===== config.mk =====
export PLATFORM = ihp-sg13g2
export DESIGN_NAME = mux_n_to_1_pipe
export DESIGN_NICKNAME = d
export VERILOG_FILES = /design/src/rtl/mux_n_to_1_pipe.sv
export SDC_FILE = /design/constraint.sdc
export NUM_CORES = 1
export LEC_CHECK = 0
export BUFFER_PORTS_ARGS = -buffer_cell sg13g2_buf_1
export CAP_MARGIN = 15
export CELL_PAD_IN_SITES_DETAIL_PLACEMENT = 1
export CELL_PAD_IN_SITES_GLOBAL_PLACEMENT = 1
export CORE_UTILIZATION = 36
export CTS_CLUSTER_SIZE = 4
export DETAILED_ROUTE_END_ITERATION = 16
export GPL_TIMING_DRIVEN = 1
export PLACE_DENSITY_LB_ADDON = 0.1
export SYNTH_ARGS = -nofsm -noshare
export SYNTH_HDL_FRONTEND = slang
export SYNTH_SLANG_ARGS = --single-unit
export TNS_END_PERCENT = 20

===== constraint.sdc =====
create_clock -name clk -period 0.97 [get_ports clk]
set_input_delay 0.1455 -clock clk [delete_from_list [all_inputs] [get_ports clk]]
set_output_delay 0.1455 -clock clk [all_outputs]
set_load 0.02 [all_outputs]

===== src/rtl/mux_n_to_1_pipe.sv =====
// N-input, WIDTH-bit registered selector with valid/ready handshake and illegal-select flagging.
// Define MUX_ERR_CNT_EN to build the saturating illegal-select counter behind err_count.
module mux_n_to_1_pipe #(
    parameter int              WIDTH   = 32,
    parameter int              INPUTS  = 3,
    parameter int              SEL_W   = 2,
    parameter logic [WIDTH-1:0] DEFAULT = '0
) (
    input  logic                    clk,
    input  logic                    reset,
    input  logic [INPUTS*WIDTH-1:0] inputs,
    input  logic [SEL_W-1:0]        signal,
    input  logic                    in_valid,
    output logic                    in_ready,
    output logic [WIDTH-1:0]        result,
    output logic                    out_valid,
    input  logic                    out_ready,
    output logic                    sel_error,
    output logic [7:0]              err_count
);

    typedef enum logic {
        EMPTY = 1'b0,
        FULL  = 1'b1
    } state_t;

    state_t           state_reg;
    logic [WIDTH-1:0] result_reg;
    logic             sel_error_reg;

    logic [INPUTS-1:0] hit;
    logic [WIDTH-1:0]  slot [INPUTS];
    logic [WIDTH-1:0]  sel_data;
    logic              illegal;
    logic              load;
    logic              drain;

    // One-hot decode of the select; no hit at all means the code is out of range.
    generate
        for (genvar gi = 0; gi < INPUTS; gi++) begin : g_slot
            assign slot[gi] = inputs[gi*WIDTH +: WIDTH];
            assign hit[gi]  = (signal == SEL_W'(gi));
        end
    endgenerate

    always_comb begin
        sel_data = DEFAULT;
        for (int k = 0; k < INPUTS; k++) begin
            if (hit[k]) begin
                sel_data = slot[k];
            end
        end
    end

    assign illegal  = ~|hit;
    assign in_ready = !reset && ((state_reg == EMPTY) || out_ready);
    assign load     = in_valid && in_ready;
    assign drain    = (state_reg == FULL) && out_ready;

    always_ff @(posedge clk) begin
        if (reset) begin
            state_reg     <= EMPTY;
            result_reg    <= '0;
            sel_error_reg <= 1'b0;
        end else begin
            if (load) begin
                result_reg <= sel_data;
                state_reg  <= FULL;
                if (illegal) begin
                    sel_error_reg <= 1'b1;
                end
            end else if (drain) begin
                // Result keeps its last value once consumed.
                state_reg <= EMPTY;
            end
        end
    end

    assign result    = result_reg;
    assign out_valid = (state_reg == FULL);
    assign sel_error = sel_error_reg;

`ifdef MUX_ERR_CNT_EN
    logic [7:0] err_count_reg;

    always_ff @(posedge clk) begin
        if (reset) begin
            err_count_reg <= 8'd0;
        end else if (load && illegal && (err_count_reg != 8'hFF)) begin
            err_count_reg <= err_count_reg + 8'd1;
        end
    end

    assign err_count = err_count_reg;
`else
    assign err_count = 8'd0;
`endif

endmodule

===== ihp-sg13g2_excerpts/config.mk =====
# Some lines of ihp-sg13g2/config.mk
# A value set with ?= is a default, which the design's own settings replace.
export DONT_USE_CELLS += \
sg13g2_lgcp_1 \
sg13g2_sighold \
sg13g2_slgcp_1 \
sg13g2_dfrbp_2
export IO_PLACER_V ?= Metal2
export IO_PLACER_H ?= Metal3
export CORE_MARGIN ?= 17.5
export PLACE_DENSITY ?= 0.65
export MIN_ROUTING_LAYER    ?= Metal2
export MAX_ROUTING_LAYER    ?= Metal5

===== ihp-sg13g2_excerpts/tech.lef =====
# Some lines of ihp-sg13g2/lef/sg13g2_tech.lef
LAYER Metal2
  TYPE ROUTING ;
  DIRECTION VERTICAL ;
  PITCH 0.48 ;
  WIDTH 0.20 ;
END Metal2
LAYER Metal3
  TYPE ROUTING ;
  DIRECTION HORIZONTAL ;
  PITCH 0.42 ;
  WIDTH 0.20 ;
END Metal3
LAYER Metal4
  TYPE ROUTING ;
  DIRECTION VERTICAL ;
  PITCH 0.48 ;
  WIDTH 0.20 ;
END Metal4
LAYER Metal5
  TYPE ROUTING ;
  DIRECTION HORIZONTAL ;
  PITCH 0.42 ;
  WIDTH 0.20 ;
END Metal5
# Some lines of ihp-sg13g2/lef/sg13g2_stdcell.lef
SITE CoreSite
  CLASS CORE ;
  SIZE 0.48 BY 3.78 ;
END CoreSite

===== ihp-sg13g2_excerpts/setRC.tcl =====
# Some lines of ihp-sg13g2/setRC.tcl
# kohm/um and pF/um, for estimates until the routed wires are extracted.
set_layer_rc -layer Metal2 -resistance 2.53519E-03 -capacitance 1.69121E-04
set_layer_rc -layer Metal3 -resistance 1.54329E-03 -capacitance 1.82832E-04
set_layer_rc -layer Metal4 -resistance 6.31424E-04 -capacitance 1.66454E-04
set_layer_rc -layer Metal5 -resistance 6.84051E-04 -capacitance 8.57431E-05
set_wire_rc -signal -resistance 2.07259E-03 -capacitance 1.73072E-04
set_wire_rc -clock -resistance 2.48603E-03 -capacitance 1.44812E-04

===== ihp-sg13g2_excerpts/cells.lib =====
/* Parts of the Liberty data used for synthesis and timing (excerpt, values as in the source).
   Cells: for some kinds of gate, the type with the most instances after synthesis. Some cells of
   the worst setup path after layout are included. Delay tables are given for some arcs of that
   path, cut to the rows and columns near its slews and loads. Other cells, attributes and tables
   are omitted. */
/* ihp-sg13g2/lib/sg13g2_stdcell_typ_1p20V_25C.lib */
library (sg13g2_stdcell_typ_1p20V_25C) {
  delay_model : table_lookup;
  capacitive_load_unit (1,pf);
  leakage_power_unit : "1pW";
  time_unit : "1ns";
  voltage_unit : "1V";
  nom_temperature : 25;
  nom_voltage : 1.2;
  operating_conditions (sg13g2_stdcell_typ_1p20V_25C) {
    process : 1;
    temperature : 25;
    voltage : 1.2;
  }
  lu_table_template (TIMING_DELAY_7x7ds1) {
    variable_1 : input_net_transition;
    variable_2 : total_output_net_capacitance;
  }
  cell (sg13g2_buf_8) {
    area : 23.5872;
    pin (X) {
      direction : "output";
      function : "A";
      timing () {
        related_pin : "A";
        timing_sense : positive_unate;
        timing_type : combinational;
        cell_fall (TIMING_DELAY_7x7ds1) {
          index_1 ("0.0186, 0.0966");
          index_2 ("0.001, 0.1872");
          values ( \
            "0.0630408, 0.128584", \
            "0.100198, 0.166951" \
          );
        }
      }
    }
    pin (A) {
      direction : "input";
      capacitance : 0.00856578;
    }
  }
  cell (sg13g2_dfrbpq_1) {
    area : 48.9888;
    cell_leakage_power : 510.516;
    pin (Q) {
      direction : "output";
      function : "IQ";
      timing () {
        related_pin : "CLK";
        timing_sense : non_unate;
        timing_type : rising_edge;
        cell_rise (TIMING_DELAY_7x7ds1) {
          index_1 ("0.0186, 0.0966, 0.174");
          index_2 ("0.001, 0.0234, 0.039");
          values ( \
            "0.156312, 0.221556, 0.264872", \
            "0.193883, 0.259702, 0.303134", \
            "0.219552, 0.28525, 0.328671" \
          );
        }
      }
    }
    pin (CLK) {
      direction : "input";
      capacitance : 0.00276968;
    }
    pin (D) {
      direction : "input";
      capacitance : 0.00141962;
    }
    pin (RESET_B) {
      direction : "input";
      capacitance : 0.00508666;
    }
    ff (IQ,IQN) {
      clear : "RESET_B'";
      clocked_on : "CLK";
      next_state : "D";
    }
  }
  cell (sg13g2_mux2_1) {
    area : 18.144;
    cell_leakage_power : 246.339;
    pin (X) {
      direction : "output";
      function : "(!S*A0)+(S*A1)";
    }
    pin (A0) {
      direction : "input";
      capacitance : 0.00278055;
    }
    pin (A1) {
      direction : "input";
      capacitance : 0.00288461;
    }
    pin (S) {
      direction : "input";
      capacitance : 0.00505031;
    }
  }
  cell (sg13g2_nand2b_1) {
    area : 9.072;
    pin (Y) {
      direction : "output";
      function : "!(!A_N*B)";
      timing () {
        related_pin : "B";
        timing_sense : negative_unate;
        timing_type : combinational;
        cell_fall (TIMING_DELAY_7x7ds1) {
          index_1 ("0.0186, 0.0966");
          index_2 ("0.001, 0.0234");
          values ( \
            "0.0378554, 0.132506", \
            "0.0611691, 0.167966" \
          );
        }
      }
    }
    pin (A_N) {
      direction : "input";
      capacitance : 0.00224218;
    }
    pin (B) {
      direction : "input";
      capacitance : 0.00302537;
    }
  }
  cell (sg13g2_nor2b_1) {
    area : 9.072;
    cell_leakage_power : 130.258;
    pin (Y) {
      direction : "output";
      function : "!(A+!B_N)";
    }
    pin (A) {
      direction : "input";
      capacitance : 0.00292348;
    }
    pin (B_N) {
      direction : "input";
      capacitance : 0.00226593;
    }
  }
  cell (sg13g2_nor2b_2) {
    area : 12.7008;
    pin (Y) {
      direction : "output";
      function : "!(A+!B_N)";
      timing () {
        related_pin : "B_N";
        timing_sense : positive_unate;
        timing_type : combinational;
        cell_fall (TIMING_DELAY_7x7ds1) {
          index_1 ("0.0186, 0.0966, 0.174");
          index_2 ("0.001, 0.0468, 0.078");
          values ( \
            "0.0700496, 0.129777, 0.165906", \
            "0.10684, 0.167617, 0.203814", \
            "0.131482, 0.193655, 0.229943" \
          );
        }
      }
    }
    pin (A) {
      direction : "input";
      capacitance : 0.00567165;
    }
    pin (B_N) {
      direction : "input";
      capacitance : 0.00268047;
    }
  }
}

# == The excerpt's cells in the synthesized netlist ==
# synth_cells_by_type
cell_type,n,total_area_um2
mux2_1,96,1741.8
nor2b_1,65,589.7
dfrbpq_1,34,1665.6
buf_8,7,165.1
nor2b_2,1,12.7
nand2b_1,1,9.1
other types (8),27,212.3
total,231,4396.3

# == Cell delays on the worst setup path of the routed design ==
# Loads are pin plus wire capacitance. Wire resistance can move a delay away from a plain table lookup.
# layout_path_start
path_type,register to output
launch_clk_at_ns,0.2197
# layout_path_arcs
cell_type,pins,edge_in_out,wire_delay_in_ns,in_slew_ns,load_pF,cell_delay_ns,out_arrival_ns
dfrbpq_1,CLK -> Q,rise -> rise,0.0000,0.0384,0.0081,0.1864,0.4061
nand2b_1,B -> Y,rise -> fall,0.0001,0.0427,0.0135,0.0997,0.5059
buf_2,A -> X,fall -> fall,0.0002,0.0898,0.0062,0.1013,0.6073
nor2b_2,B_N -> Y,fall -> fall,0.0000,0.0252,0.0107,0.0858,0.6932
buf_8,A -> X,fall -> fall,0.0002,0.0335,0.0230,0.0778,0.7711
# layout_capture
arrival_ns,0.7716
required_time_ns,0.8245
slack_ns,0.0529

==> results.txt <==
On the final layout, the worst clock skew is 0.00441 ns. The number of endpoints with negative hold slack in the final report was 0; the routed via count was 1990. Clock tree synthesis inserted a total of 9 buffers.

The logs give 16.6 mm for the wire length of the first global-routing pass and 0.378 for the initial standard-cell utilization of the core. TritonCTS built the clock tree. Relative to the synthesized area, the layout overhead comes to 37.1%.

After routing the design area is 6030 sq um. The critical path endpoint category was a primary output. Averaged over all synthesized cells, the footprint is 19.0 sq um.

The first routing iteration left 70 violations. The tools report the number of top-level pins as 145. The tools report the proportion of synthesized chip area in sequential cells as 0.379. The number of nets in the layout is 529. The relative slew slack came out at 0.922.

The area after detailed placement came out at 5830 sq um. The part of the cycle the worst path needs was 0.945. After detailed routing, the total wire length is 10.8 mm. The number of standard cells in the final layout excluding fillers is 431. For the maximum clock insertion buffer count, the log shows 2. After detailed routing, the number of vias per cell comes to 4.62. After detailed routing, the number of remaining DRC violations is 0. The total area of sequential cells came out at 1670 sq um. The first detailed-routing pass took 4 iterations. Summed over all cells, the static leakage comes to 343 nW.

The root buffer selected by CTS was buf_4. The logs give 2377 for the via count of the first global-routing pass and 3 for the number of H-tree branching levels. The routed length per placed instance came out at 25.1 um. The maximum number of pins on one net before global-route repair is 9. In the layout the commonest cells are 147 x buf_1, 96 x mux2_1, 64 x nor2b_1. The synthesis warning total is 1, and the area of the multi-input gates is 2400 sq um. The number of register bits inferred by synthesis came out at 34.

The global-route usage over all layers came out at 0.0716. The well tap count was 0; the chip width was 146 um. The worst setup path is launched from a register.

The transition time at the pin with the least slew margin came out at 0.196 ns. The run gives 0 as the max-fanout violation count. After filler insertion, the fill cell instance count of the layout stands at 843.

The floorplan step defined a die boundary enclosing 21200 sq um. For this run the aggregate overflow at the end of global routing stands at 0. The final number of setup-violating endpoints was 0.

The run gives 11600 sq um as the standard cell core area. By startpoint and endpoint, the worst setup path is classified as register to primary output. Leaving out fill and tap cells, the most frequent cell in the layout is buf_1. The power density of the placed cells was 581 nW/um^2; the number of antenna violations at the first check in global routing was 0. Clock latency on the worst-skew pair, taken at its later pin, is 0.22 ns. In this run the remaining antenna-violating nets after routing total 0. Along the worst path, the maximum fanout reaches 2. The core utilization of the finished layout was 0.518; the arrival time of data at the critical path endpoint was 0.77 ns. The gate count of the mapped netlist came out at 231. Detailed placement finished with a half-perimeter wire length of 9.44 mm. The share of final-layout standard cells stronger than drive strength 1 came out at 0.0835. Count of inserted antenna diode cells: 0.

Setup repair after global routing could not meet its margin everywhere. Derived from the worst setup path, the maximum achievable clock frequency is 1.09 GHz. The total power of the final layout was 3.50 mW; the number of placed instances with taps included was 415.

The run finished with clean final reports. The die is 146 um tall. The count of cell types in the netlist is 14, and the minimum clock period after layout is 0.917 ns. Max-cap violations in this run came to 0.

The number of clock sinks was 34. In this run the worst hold path is classified as primary input to register. The register with the most flip-flops in the layout has 32 of them. Clock-pin slew was measured on the worst setup and hold paths at 0.04 ns.

The required time at the worst-slack endpoint came out at 0.82 ns. The congestion estimate from routability-driven global placement came to 0.560. The floorplan has 28 rows. The setup check on the worst reg-to-reg path leaves a slack of 0.10 ns. The mapped netlist covers 4400 sq um. The number of pins with negative max-slew slack in the final report came out at 0. Buffers placed on the I/O ports in this run total 136. Across the VDD grid, the largest voltage drop is 0.00507 V.
==> power breakdown <==
part	total (mW)	switching (mW)	internal, mW
logic	0.740	0.307	0.434
clock network	0.712	0.353	0.358
registers	2.05	0.0262	2.02
==> synthesized netlist by cell type <==
| cell | n | area (sq um) |
|---|---|---|
| a21oi_1 | 2 | 18.1 |
| tielo | 1 | 7.26 |
| buf_8 | 7 | 165 |
| nand2b_1 | 1 | 9.07 |
| nand2_2 | 1 | 10.9 |
| nor2b_2 | 1 | 12.7 |
| dfrbpq_1 | 34 | 1670 |
| mux2_1 | 96 | 1740 |
| buf_2 | 5 | 45.4 |
| inv_1 | 2 | 10.9 |
| nor2b_1 | 65 | 590 |
| nand4_1 | 1 | 10.9 |
| buf_1 | 14 | 102 |
| tiehi | 1 | 7.26 |
==> metal layers <==
metal   routed length (um)  global-route usage  vias to the layer above
Metal5                   0                   0                        -
Metal4                  28                   0                        0
Metal3                4550               0.107                        4
Metal2                6240               0.189                      833
Metal1                   -                   -                     1153
==> cells by family (layout without fill, tap and decap cells) <==
kind of cell           after synthesis  count (layout)  synth area share
multiplexers                        96              96             0.396
other                                2              42           0.00330
AND/OR/NAND/NOR                     69              69             0.144
buffers and inverters               28             188            0.0735
AO/OA/AOI/OAI                        2               2           0.00413
flip-flops                          34              34             0.379
==> worst max-delay path: stages, from the launching register on <==
cell	delay, ns
dfrbpq_1	0.19
nand2b_1	0.10
buf_2	0.10
nor2b_2	0.09
buf_8	0.08
==> path summary, 6_finish.rpt <==
check	from	to	depth (start not counted)
worst max-delay path	out_valid$_SDFFE_PP0P_	in_ready	4
worst min-delay path	in_valid	out_valid$_SDFFE_PP0P_	3
worst max register to register	out_valid$_SDFFE_PP0P_	result[26]$_SDFFE_PP0P_	4
worst min register to register	sel_error$_SDFFE_PP0P_	sel_error$_SDFFE_PP0P_	2
==> repair_timing <==
| item | in CTS | in global routing |
|---|---|---|
| setup buffers | 0 | 1 |
| setup endpoints to repair | 1 | 2 |
| resized for setup | 2 | 2 |
| hold buffers | 0 | 0 |
==> cell type report <==
| class | instances | share of cell area |
|---|---|---|
| multi-input combinational | 167 | 0.398 |
| inverter | 2 | 0.00181 |
| tie | 42 | 0.0506 |
| sequential | 34 | 0.276 |
| clock buffer | 9 | 0.0217 |
| clock inverter | 6 | 0.00542 |
| timing repair buffer | 171 | 0.246 |
==> stage by stage <==
| stage | TNS [ns] | setup slack [ns] | hold WS [ns] |
|---|---|---|---|
| finish | 0 | 0.0529 | 0.0963 |
| global route | -0.0232 | -0.0230 | 0.109 |
| CTS | 0 | 0.00176 | 0.0904 |
| detailed placement | -0.0219 | -0.0217 | 0.280 |
| global placement | 0 | 0.00688 | 0.277 |
| floorplan | 0 | 0.143 | 0.249 |
No activity file was read; power rests on OpenSTA's default activity.
